[config.mk]
export PLATFORM = ihp-sg13g2
export DESIGN_NAME = pe_tc2sm_pack
export DESIGN_NICKNAME = d
export VERILOG_FILES = /design/src/rtl/pe_num_pkg.sv /design/src/rtl/pe_pipe_reg.sv /design/src/rtl/pe_tc2sm_pack.sv
export SDC_FILE = /design/constraint.sdc
export NUM_CORES = 1
export LEC_CHECK = 0
export ABC_AREA = 1
export BUFFER_PORTS_ARGS = -buffer_cell sg13g2_buf_4
export CAP_MARGIN = 30
export CORE_MARGIN = 35
export CORE_UTILIZATION = 45
export DETAILED_ROUTE_END_ITERATION = 8
export PLACE_DENSITY = 0.72
export SYNTH_ARGS = -nofsm -noshare
export SYNTH_HDL_FRONTEND = slang
export SYNTH_SLANG_ARGS = --single-unit
[constraint.sdc]
create_clock -name clk -period 4.1 [get_ports clk]
set_clock_uncertainty 0.05 [all_clocks]
set_input_delay 0.41 -clock clk [delete_from_list [all_inputs] [get_ports clk]]
set_output_delay 0.41 -clock clk [all_outputs]
set_load 0.1 [all_outputs]
[src/rtl/pe_num_pkg.sv]
// rtl/pe_num_pkg.sv - sign-magnitude word types and two's-complement conversion for the PE datapath
package pe_num_pkg;

  // PE operand magnitude width; the converter's SIZE tracks this value
  localparam int SM_SIZE = 4;
  localparam int SM_IN_W = SM_SIZE + 2;
  localparam logic [SM_SIZE-1:0] SM_MAG_MAX = '1;

  typedef struct packed {
    logic               sign;
    logic [SM_SIZE-1:0] mag;
  } sm_word_t;

  typedef struct packed {
    sm_word_t word;
    logic     sat;
  } sm_conv_t;

  // Magnitude is taken at full input width so the most negative input
  // does not wrap; anything above SM_MAG_MAX clamps and raises sat.
  function automatic sm_conv_t tc2sm(input logic [SM_IN_W-1:0] v);
    sm_conv_t           r;
    logic [SM_IN_W-1:0] m;
    m           = v[SM_IN_W-1] ? (~v + SM_IN_W'(1)) : v;
    r.word.sign = v[SM_IN_W-1];
    r.sat       = (m > SM_IN_W'(SM_MAG_MAX));
    r.word.mag  = r.sat ? SM_MAG_MAX : m[SM_SIZE-1:0];
    return r;
  endfunction

endpackage

[src/rtl/pe_pipe_reg.sv]
// rtl/pe_pipe_reg.sv - single valid/ready register slice
module pe_pipe_reg #(
  parameter int W = 8
) (
  input  logic         clk,
  input  logic         rst,
  input  logic         in_valid,
  output logic         in_ready,
  input  logic [W-1:0] in_data,
  output logic         out_valid,
  input  logic         out_ready,
  output logic [W-1:0] out_data
);

  logic         valid_q, valid_d;
  logic [W-1:0] data_q, data_d;

  // Slice may load when empty or when its current word leaves this cycle
  assign in_ready  = !valid_q || out_ready;
  assign out_valid = valid_q;
  assign out_data  = data_q;

  // Next state: data only moves on a real load so a stalled word holds
  always_comb begin
    valid_d = valid_q;
    data_d  = data_q;
    if (in_ready) begin
      valid_d = in_valid;
      if (in_valid) data_d = in_data;
    end
  end

  // State register, cleared asynchronously so in-flight words are dropped
  always_ff @(posedge clk or posedge rst) begin
    if (rst) begin
      valid_q <= 1'b0;
      data_q  <= '0;
    end else begin
      valid_q <= valid_d;
      data_q  <= data_d;
    end
  end

endmodule

[src/rtl/pe_tc2sm_pack.sv]
// rtl/pe_tc2sm_pack.sv - two-stage two's-complement to saturating sign-magnitude converter
module pe_tc2sm_pack
  import pe_num_pkg::*;
#(
  parameter int SIZE  = SM_SIZE,
  parameter int CNT_W = 16
) (
  input  logic             clk,
  input  logic             rst,
  input  logic             in_valid,
  output logic             in_ready,
  input  logic [SIZE+1:0]  in_data,
  output logic             out_valid,
  input  logic             out_ready,
  output logic             out_sign,
  output logic [SIZE-1:0]  out_mag,
  output logic             out_sat,
  input  logic             sat_clr,
  output logic [CNT_W-1:0] sat_count
);

  localparam int IN_W = SIZE + 2;
  localparam int OW   = SIZE + 2;

  logic            s1_valid, s2_in_ready;
  logic [IN_W-1:0] s1_data;
  logic [OW-1:0]   s2_in, s2_data;
  sm_conv_t        conv;
  logic            sat_xfer;
  logic [CNT_W-1:0] cnt_q, cnt_d;

  // S1 captures the raw two's-complement word
  pe_pipe_reg #(.W(IN_W)) u_s1 (
    .clk      (clk),
    .rst      (rst),
    .in_valid (in_valid),
    .in_ready (in_ready),
    .in_data  (in_data),
    .out_valid(s1_valid),
    .out_ready(s2_in_ready),
    .out_data (s1_data)
  );

  assign conv  = tc2sm(s1_data);
  assign s2_in = {conv.word.sign, conv.word.mag, conv.sat};

  // S2 holds the converted word presented downstream
  pe_pipe_reg #(.W(OW)) u_s2 (
    .clk      (clk),
    .rst      (rst),
    .in_valid (s1_valid),
    .in_ready (s2_in_ready),
    .in_data  (s2_in),
    .out_valid(out_valid),
    .out_ready(out_ready),
    .out_data (s2_data)
  );

  assign out_sign  = s2_data[OW-1];
  assign out_mag   = s2_data[SIZE:1];
  assign out_sat   = s2_data[0];
  assign sat_xfer  = out_valid && out_ready && out_sat;
  assign sat_count = cnt_q;

  // Saturation counter: clear wins but still counts a coincident saturated word
  always_comb begin
    cnt_d = cnt_q;
    if (sat_clr) begin
      cnt_d = CNT_W'(sat_xfer);
    end else if (sat_xfer && (cnt_q != '1)) begin
      cnt_d = cnt_q + CNT_W'(1);
    end
  end

  // Counter register
  always_ff @(posedge clk or posedge rst) begin
    if (rst) cnt_q <= '0;
    else     cnt_q <= cnt_d;
  end

endmodule

==> flow_summary.html, run 1 <==
<table>
<tr><th>Metric</th><th>Value</th></tr>
<tr><th colspan="2">Final layout</th></tr>
<tr><td>Fin util</td><td>58.57%</td></tr>
<tr><td>Post-route cell area</td><td>3485 µm²</td></tr>
<tr><td>ANT cells</td><td>0</td></tr>
<tr><td>Final net count</td><td>259</td></tr>
<tr><td>Area added between synthesis and finish</td><td>23.78%</td></tr>
<tr><td>Number of non-filler instances in the completed layout</td><td>~250</td></tr>
<tr><td>Share of cells above drive strength 1</td><td>19.76%</td></tr>
<tr><th colspan="2">Yosys</th></tr>
<tr><td>Share of the synthesized area in the top cell type</td><td>52.19%</td></tr>
<tr><td>Post-Synthesis Cell Area</td><td>2816 µm²</td></tr>
<tr><td>Netlist cell types</td><td>20</td></tr>
<tr><td>Main synth FF type</td><td>dfrbpq_1</td></tr>
<tr><td>Count of yosys warnings during synthesis</td><td>1</td></tr>
<tr><td>Share of the synthesized netlist area taken by xor and xnor gates</td><td>1.031%</td></tr>
<tr><td>Share of the synthesized area in compound gates (AO/OA/AOI/OAI)</td><td>6.311%</td></tr>
<tr><td>Post-synthesis cell count</td><td>197</td></tr>
<tr><td>Largest family of logic cells by synthesized area</td><td>simple AND/OR/NAND/NOR gates</td></tr>
<tr><td>Net count after synthesis</td><td>208</td></tr>
<tr><td>Most frequent cells after synthesis</td><td>nand2_1, dfrbpq_1, inv_1</td></tr>
<tr><td>Most area-consuming cells after synthesis</td><td>dfrbpq_1, nand2_1, nor2_1, nand3_1, inv_1</td></tr>
<tr><td>Most frequent cell after synthesis</td><td>nand2_1</td></tr>
<tr><td>Post-synthesis register bit count</td><td>30</td></tr>
<tr><td>Multiplexer area fraction after synthesis</td><td>0.6444%</td></tr>
<tr><td>Dominant cell type by area after synthesis</td><td>dfrbpq_1</td></tr>
<tr><td>Simple-gate area share of the yosys netlist</td><td>32.15%</td></tr>
<tr><td>Sequential area share after synthesis</td><td>52.19%</td></tr>
<tr><td>Mean instance size in the synthesized netlist</td><td>14.29 µm²</td></tr>
<tr><th colspan="2">Power</th></tr>
<tr><td>Power density of the placed cells</td><td>about 230 nW/µm²</td></tr>
<tr><td>Tot Pwr</td><td>around 0.8 mW</td></tr>
<tr><td>Total leakage power</td><td>168.3 nW</td></tr>
<tr><td>Maximum resistive drop on vdd</td><td>0.003162 V</td></tr>
<tr><th colspan="2">Timing</th></tr>
<tr><td>Final worst-path setup slack</td><td>2149 ps</td></tr>
<tr><td>Minimum clock period after layout</td><td>1951 ps</td></tr>
<tr><td>Worst hold slack across all endpoints</td><td>243.5 ps</td></tr>
<tr><td>Max-slew violation total from the final report</td><td>0</td></tr>
<tr><td>Final critical-path share of the clock period</td><td>47.59%</td></tr>
<tr><td>Total Neg Setup Slack</td><td>0 ps</td></tr>
<tr><td>Final setup vio count</td><td>0</td></tr>
<tr><td>RSZ-0062 raised after global routing</td><td>false</td></tr>
<tr><td>Number of max-fanout violations in the final report</td><td>0</td></tr>
<tr><td>Final-report hold violation count</td><td>0</td></tr>
<tr><td>Slew HR</td><td>90.68%</td></tr>
<tr><td>Achievable frequency</td><td>between 500 and 600 MHz</td></tr>
<tr><td>Slew at the pin closest to its max-slew limit</td><td>233.6 ps</td></tr>
<tr><th colspan="2">Global route</th></tr>
<tr><td>Global-route wire length before repair</td><td>8179 µm</td></tr>
<tr><td>Largest net degree at the start of global routing</td><td>9</td></tr>
<tr><td>Aggregate global-route resource usage</td><td>under 10%</td></tr>
<tr><td>Vias in the first global route</td><td>1,309</td></tr>
<tr><td>Overflow left after global routing</td><td>0</td></tr>
<tr><td>Antenna violations before repair</td><td>0</td></tr>
<tr><th colspan="2">Detailed routing</th></tr>
<tr><td>Drt pass-1 iters</td><td>4</td></tr>
<tr><td>Detail-routed net length per standard cell</td><td>21.42 µm</td></tr>
<tr><td>Antenna-violating nets left</td><td>0</td></tr>
<tr><td>DRT iter0 DRCs</td><td>46</td></tr>
<tr><td>Vias per inst</td><td>5.407</td></tr>
<tr><td>DR vias</td><td>1,341</td></tr>
<tr><td>Remaining design rule violation count</td><td>0</td></tr>
<tr><td>Wirelength, routed</td><td>5313 µm</td></tr>
<tr><th colspan="2">Worst setup path</th></tr>
<tr><td>Required time reported for the critical path endpoint</td><td>4150 ps</td></tr>
<tr><td>Critical path type</td><td>flip-flop to flip-flop</td></tr>
<tr><td>Data arrival time of the worst path</td><td>2000 ps</td></tr>
<tr><td>Maximum net fanout on the critical path</td><td>8</td></tr>
<tr><td>Category of the worst setup path launch point</td><td>flip-flop</td></tr>
<tr><td>CP Capture Type</td><td>flip-flop</td></tr>
<tr><th colspan="2">CTS</th></tr>
<tr><td>H-tree depth reported by CTS</td><td>3</td></tr>
<tr><td>Quantity of hold-fixing buffers added after cts</td><td>0</td></tr>
<tr><td>Max Root-Sink Buffers</td><td>2</td></tr>
<tr><td>Number of buffers inserted by post-CTS setup repair</td><td>0</td></tr>
<tr><td>TritonCTS clock tree</td><td>built</td></tr>
<tr><td>Clock Sinks</td><td>30</td></tr>
<tr><td>Gates resized, CTS repair</td><td>0</td></tr>
<tr><td>Clock latency on the worst-skew pair</td><td>220 ps</td></tr>
<tr><td>Clock Root Buffer</td><td>buf_4</td></tr>
<tr><td>CTS clock-pin slew for the worst setup and hold paths</td><td>40 ps</td></tr>
<tr><td>CTS buffer count</td><td>9</td></tr>
<tr><th colspan="2">Floorplanning</th></tr>
<tr><td>Placeable core region</td><td>5951 µm²</td></tr>
<tr><td>Die span in y</td><td>149.1 µm</td></tr>
<tr><td>Count of standard-cell rows</td><td>20</td></tr>
<tr><td>DIE AREA</td><td>22,230 µm²</td></tr>
<tr><td>Starting Density</td><td>47.32%</td></tr>
<tr><td>Number of ports placed on the die boundary</td><td>35</td></tr>
<tr><td>Die Width</td><td>between 100 and 150 µm</td></tr>
<tr><td>Number of well-tap cells placed</td><td>0</td></tr>
<tr><th colspan="2">Placed design</th></tr>
<tr><td># placed instances</td><td>237</td></tr>
<tr><td>Placed instance area</td><td>3344 µm²</td></tr>
<tr><td>Placed wire-length estimate after detailed placement</td><td>4406 µm</td></tr>
<tr><td>Pre-CTS worst setup slack</td><td>2150 ps</td></tr>
<tr><td>I/O Buffers</td><td>34</td></tr>
<tr><td>Routability cong.</td><td>roughly 0.5</td></tr>
<tr><th colspan="2">Hold path</th></tr>
<tr><td>Worst hold path class</td><td>flip-flop to flip-flop</td></tr>
<tr><th colspan="2">Outcome</th></tr>
<tr><td>Result of the run</td><td>finished clean</td></tr>
<tr><th colspan="2">Job</th></tr>
<tr><td>Number of max-cap violations</td><td>0</td></tr>
</table>
## cell type report
cell class	count	area [µm²]
clock inverters	2	10.89
flip-flops and latches	30	1470
clock buffers	9	130.6
repair buffers	46	580.6
inverters	30	163.3
fillers	351	2466
multi-input cells	131	1130
## worst max-delay path, stage by stage, from the launching register on
cell,delay [ps]
dfrbpq_1,250
nand2_2,90
nor3_2,120
nand4_1,200
nor3_2,150
nand4_1,230
nor3_2,150
nand3_1,110
nand2_2,90
nand2_2,120
buf_1,170
nand2_1,60
nand2_1,50
## cells in the final DEF, fill, tap and decap left out
| master | n |
|---|---|
| a21oi_1 | 11 |
| dfrbpq_1 | 30 |
| buf_1 | 12 |
| inv_1 | 32 |
| nand2_2 | 3 |
| nor3_2 | 3 |
| nand4_1 | 2 |
| nor2b_1 | 1 |
| buf_4 | 43 |
| xor2_1 | 1 |
| nor4_1 | 1 |
| xnor2_1 | 1 |
| nand2_1 | 40 |
| mux2_1 | 1 |
| nor3_1 | 16 |
| a22oi_1 | 3 |
| o21ai_1 | 5 |
| nor2_1 | 24 |
| nand3_1 | 19 |
## final timing paths
path                                     start               end  slack (ps)  cells after the start
worst max register to register    sat_count[0]      sat_count[2]        2150                     12
worst min-delay path            u_s1.out_valid    u_s2.out_valid         240                      2
min in group asynchronous                  rst  u_s1.out_data[4]         580                      3
worst min register to register  u_s1.out_valid    u_s2.out_valid         240                      2
max in group asynchronous                  rst      sat_count[2]        3120                      4
worst max-delay path              sat_count[0]      sat_count[2]        2150                     12
## kinds of logic (layout without fill, tap and decap cells)
group	Yosys count	count (layout)
buffers and inverters	36	87
flip-flops	30	30
XOR/XNOR	2	2
AND/OR/NAND/NOR	109	109
multiplexers	1	1
AO/OA/AOI/OAI	19	19
## layer usage
metal	routed length, µm	track usage [%]	vias to the layer above
Metal5	0	0	-
Metal1	-	-	764
Metal3	2476	5.843	19
Metal4	65	0	0
Metal2	2771	8.008	558
## registers in the layout, indices dropped and copies added (netlist names)
| register | cells |
|---|---|
| u_s2.out_valid | 1 |
| sat_count | 16 |
| u_s2.out_data | 6 |
| u_s1.out_data | 6 |
| u_s1.out_valid | 1 |
## power by group
part           switching, mW  internal [mW]
clock network         0.0662         0.0814
logic                  0.147         0.0544
registers             0.0182          0.438
total                  0.231          0.574
(Power assumes the default switching activity.)
==> run 2: changes to the inputs <==
==> constraint.sdc (replaced) <==
create_clock -name clk -period 2 [get_ports clk]
set_clock_uncertainty 0.05 [all_clocks]
set_input_delay 0.2 -clock clk [delete_from_list [all_inputs] [get_ports clk]]
set_output_delay 0.2 -clock clk [all_outputs]
set_load 0.1 [all_outputs]
==> flow_summary.html, run 2 (synthesis gave the netlist of run 1 again) <==
<table>
<tr><th>Metric</th><th>Value</th></tr>
<tr><th colspan="2">Timing</th></tr>
<tr><td>Final critical-path share of the clock period</td><td>89.31% (+42 points)</td></tr>
<tr><td>RSZ-0062 raised after global routing</td><td>false</td></tr>
<tr><td>Final setup vio count</td><td>0 (unchanged)</td></tr>
<tr><td>Slew at the pin closest to its max-slew limit</td><td>265.1 ps (+31.52 ps)</td></tr>
<tr><td>Final worst-path setup slack</td><td>213.7 ps (-1935 ps)</td></tr>
<tr><td>Worst hold slack across all endpoints</td><td>83.92 ps (-159.6 ps)</td></tr>
<tr><td>Final-report hold violation count</td><td>0 (unchanged)</td></tr>
<tr><td>Slew HR</td><td>89.43% (-1.3 points)</td></tr>
<tr><td>Total Neg Setup Slack</td><td>0 ps (unchanged)</td></tr>
<tr><td>Max-slew violation total from the final report</td><td>0 (unchanged)</td></tr>
<tr><td>Achievable frequency</td><td>559.8 MHz (+9.2%)</td></tr>
<tr><td>Number of max-fanout violations in the final report</td><td>0 (unchanged)</td></tr>
<tr><td>Minimum clock period after layout</td><td>1786 ps (-164.8 ps)</td></tr>
<tr><th colspan="2">Detailed routing</th></tr>
<tr><td>DR vias</td><td>1,383 (+3.1%)</td></tr>
<tr><td>Wirelength, routed</td><td>5717 µm (+7.6%)</td></tr>
<tr><td>Drt pass-1 iters</td><td>4 (unchanged)</td></tr>
<tr><td>Remaining design rule violation count</td><td>0 (unchanged)</td></tr>
<tr><td>Detail Route Metal3 WL</td><td>2485 µm (+0.36%)</td></tr>
<tr><td>Vias per inst</td><td>5.424 (+0.30%)</td></tr>
<tr><td>Detail-routed net length per standard cell</td><td>22.42 µm (+4.7%)</td></tr>
<tr><td>Metal2 layer wirelength in the final routing</td><td>3141 µm (+13%)</td></tr>
<tr><td>Antenna-violating nets left</td><td>0 (unchanged)</td></tr>
<tr><td>DRT iter0 DRCs</td><td>47 (+2.2%)</td></tr>
<tr><td>Metal4 WL post-DR</td><td>90 µm (+38%)</td></tr>
<tr><td>Top routing layer in use</td><td>Metal4</td></tr>
<tr><th colspan="2">Floorplanning</th></tr>
<tr><td>Starting Density</td><td>47.32% (unchanged)</td></tr>
<tr><td>Placeable core region</td><td>5951 µm² (unchanged)</td></tr>
<tr><td>Die Width</td><td>149.1 µm (unchanged)</td></tr>
<tr><td>DIE AREA</td><td>22,230 µm² (unchanged)</td></tr>
<tr><td>Die span in y</td><td>149.1 µm (unchanged)</td></tr>
<tr><td>Count of standard-cell rows</td><td>20 (unchanged)</td></tr>
<tr><td>Number of well-tap cells placed</td><td>0 (unchanged)</td></tr>
<tr><td>Number of ports placed on the die boundary</td><td>35 (unchanged)</td></tr>
<tr><th colspan="2">CTS</th></tr>
<tr><td>Clock Root Buffer</td><td>buf_4</td></tr>
<tr><td>Clock Sinks</td><td>30 (unchanged)</td></tr>
<tr><td>CTS buffer count</td><td>9 (unchanged)</td></tr>
<tr><td>Quantity of hold-fixing buffers added after cts</td><td>0 (unchanged)</td></tr>
<tr><td>TritonCTS clock tree</td><td>built</td></tr>
<tr><td>Number of buffers inserted by post-CTS setup repair</td><td>0 (unchanged)</td></tr>
<tr><td>H-tree depth reported by CTS</td><td>3 (unchanged)</td></tr>
<tr><td>Gates resized, CTS repair</td><td>0 (unchanged)</td></tr>
<tr><td>Max Root-Sink Buffers</td><td>2 (unchanged)</td></tr>
<tr><td>Clock latency on the worst-skew pair</td><td>220 ps (about the same)</td></tr>
<tr><td>CTS clock-pin slew for the worst setup and hold paths</td><td>40 ps (about the same)</td></tr>
<tr><th colspan="2">Worst setup path</th></tr>
<tr><td>Reg2Reg Launch Point</td><td>sat_count[0]</td></tr>
<tr><td>Terminus of the critical flop-to-flop path</td><td>sat_count[3]</td></tr>
<tr><td>R2R setup slack</td><td>210 ps (-1940 ps)</td></tr>
<tr><td>Critical path type</td><td>flip-flop to flip-flop</td></tr>
<tr><td>Maximum net fanout on the critical path</td><td>7 (-1)</td></tr>
<tr><td>Required time reported for the critical path endpoint</td><td>2050 ps (-2100 ps)</td></tr>
<tr><td>R2r worst-path depth</td><td>12 (unchanged)</td></tr>
<tr><td>Category of the worst setup path launch point</td><td>flip-flop</td></tr>
<tr><td>Data arrival time of the worst path</td><td>1840 ps (-160 ps)</td></tr>
<tr><td>CP Capture Type</td><td>flip-flop</td></tr>
<tr><th colspan="2">Outcome</th></tr>
<tr><td>Result of the run</td><td>finished clean</td></tr>
<tr><th colspan="2">Hold path</th></tr>
<tr><td>Worst hold path class</td><td>primary input to flip-flop</td></tr>
<tr><td>Worst hold start</td><td>out_ready</td></tr>
<tr><td>Hold path depth</td><td>2 (unchanged)</td></tr>
<tr><td>Worst hold endpoint</td><td>u_s2.out_valid</td></tr>
<tr><th colspan="2">Placed design</th></tr>
<tr><td>I/O Buffers</td><td>34 (unchanged)</td></tr>
<tr><td>Routability cong.</td><td>0.5082 (+3.2%)</td></tr>
<tr><td>Placed wire-length estimate after detailed placement</td><td>4611 µm (+4.7%)</td></tr>
<tr><td># placed instances</td><td>239 (+0.84%)</td></tr>
<tr><td>Pre-CTS worst setup slack</td><td>225.1 ps (-1925 ps)</td></tr>
<tr><td>Placed instance area</td><td>3364 µm² (+0.60%)</td></tr>
<tr><th colspan="2">Power</th></tr>
<tr><td>Net switching power</td><td>0.4943 mW (+110%)</td></tr>
<tr><td>Power density of the placed cells</td><td>480.9 nW/µm² (+110%)</td></tr>
<tr><td>Power share of the sequential group</td><td>55.1% (-1.6 points)</td></tr>
<tr><td>Proportion of total power due to net switching</td><td>29.02% (+0.30 points)</td></tr>
<tr><td>Logic gate share of total power</td><td>24.6% (-0.4 points)</td></tr>
<tr><td>Tot Pwr</td><td>1.703 mW (+110%)</td></tr>
<tr><td>Maximum resistive drop on vdd</td><td>0.01181 V (+270%)</td></tr>
<tr><td>Internal power consumption</td><td>1.209 mW (+110%)</td></tr>
<tr><td>Portion of total power attributed to the clock network</td><td>20.3% (+2.0 points)</td></tr>
<tr><td>Total leakage power</td><td>168.1 nW (-0.12%)</td></tr>
<tr><th colspan="2">Final layout</th></tr>
<tr><td>ANT cells</td><td>0 (unchanged)</td></tr>
<tr><td>Post-route cell area</td><td>3542 µm² (+1.6%)</td></tr>
<tr><td>Share of cells above drive strength 1</td><td>20.39% (+0.63 points)</td></tr>
<tr><td>Most used cells in the layout excluding fill and tap cells</td><td>buf_4, nand2_1, inv_1, dfrbpq_1, nor2_1</td></tr>
<tr><td>Fin util</td><td>59.51% (+0.95 points)</td></tr>
<tr><td>Area added between synthesis and finish</td><td>25.77%</td></tr>
<tr><td>Most common library cell in the layout ignoring fill and taps</td><td>buf_4</td></tr>
<tr><td>Flip-flop count of the largest register after layout</td><td>16 (unchanged)</td></tr>
<tr><td>Number of non-filler instances in the completed layout</td><td>255 (+2.8%)</td></tr>
<tr><td>Final net count</td><td>261 (+0.77%)</td></tr>
<tr><th colspan="2">Global route</th></tr>
<tr><td>Antenna violations before repair</td><td>0 (unchanged)</td></tr>
<tr><td>Aggregate global-route resource usage</td><td>3.543% (+0.13 points)</td></tr>
<tr><td>Vias in the first global route</td><td>1,327 (+1.4%)</td></tr>
<tr><td>Overflow left after global routing</td><td>0 (unchanged)</td></tr>
<tr><td>Global-route wire length before repair</td><td>8510 µm (+4.0%)</td></tr>
<tr><td>Largest net degree at the start of global routing</td><td>9 (unchanged)</td></tr>
<tr><th colspan="2">Job</th></tr>
<tr><td>Number of max-cap violations</td><td>0 (unchanged)</td></tr>
</table>
run 2: cell types whose count changed in the layout (fill, tap and decap cells not counted):
cell / delta
dfrbpq_1: -3
buf_1: +7
dfrbpq_2: +3
run 2: power by group through the flow:
stage	Combinational, mW	Clock (mW)	Sequential (mW)
final	0.420	0.345	0.939
after global placement	0.422	0	0.944
after detailed placement	0.424	0	0.948
after CTS	0.426	0.356	0.939
after floorplan	0.112	0	1.13
after global routing	0.446	0.379	0.943
run 2: how the worst max path moves through the flow:
stage               cells after the start  slack (ps)               end            from
finish                                 12         210      sat_count[3]    sat_count[0]
CTS                                    12         220      sat_count[3]    sat_count[0]
global placement                       12         290     sat_count[11]    sat_count[0]
global route                           12          30      sat_count[3]    sat_count[0]
detailed placement                     12         230     sat_count[10]    sat_count[0]
floorplan                               5          20  u_s1.out_data[0]  u_s2.out_valid
run 2: cell type report:
cell class                 count  area [µm²]
multi-input combinational    131        1130
timing repair buffer          48       595.1
inverter                      30       163.3
clock inverter                 2       10.89
fill                         332        2410
clock buffer                  14       166.9
sequential                    30        1475
run 2: layer usage:
metal   up-vias  global-route usage, %
Metal2      590                  8.999
Metal1      772                      -
Metal5        -                      0
Metal4        0                      0
Metal3       21                  5.540
run 2: critical path, cell delays in order, from the launching register on:
cell      delay [ps]
dfrbpq_2         220
nand2_2           80
nor3_2           130
nand4_1          210
nor3_2           160
nand4_1          160
nor3_2           130
nand3_1          110
nand2_2           90
nand2_2           90
buf_1            140
nand2_1           50
nand2_1           50
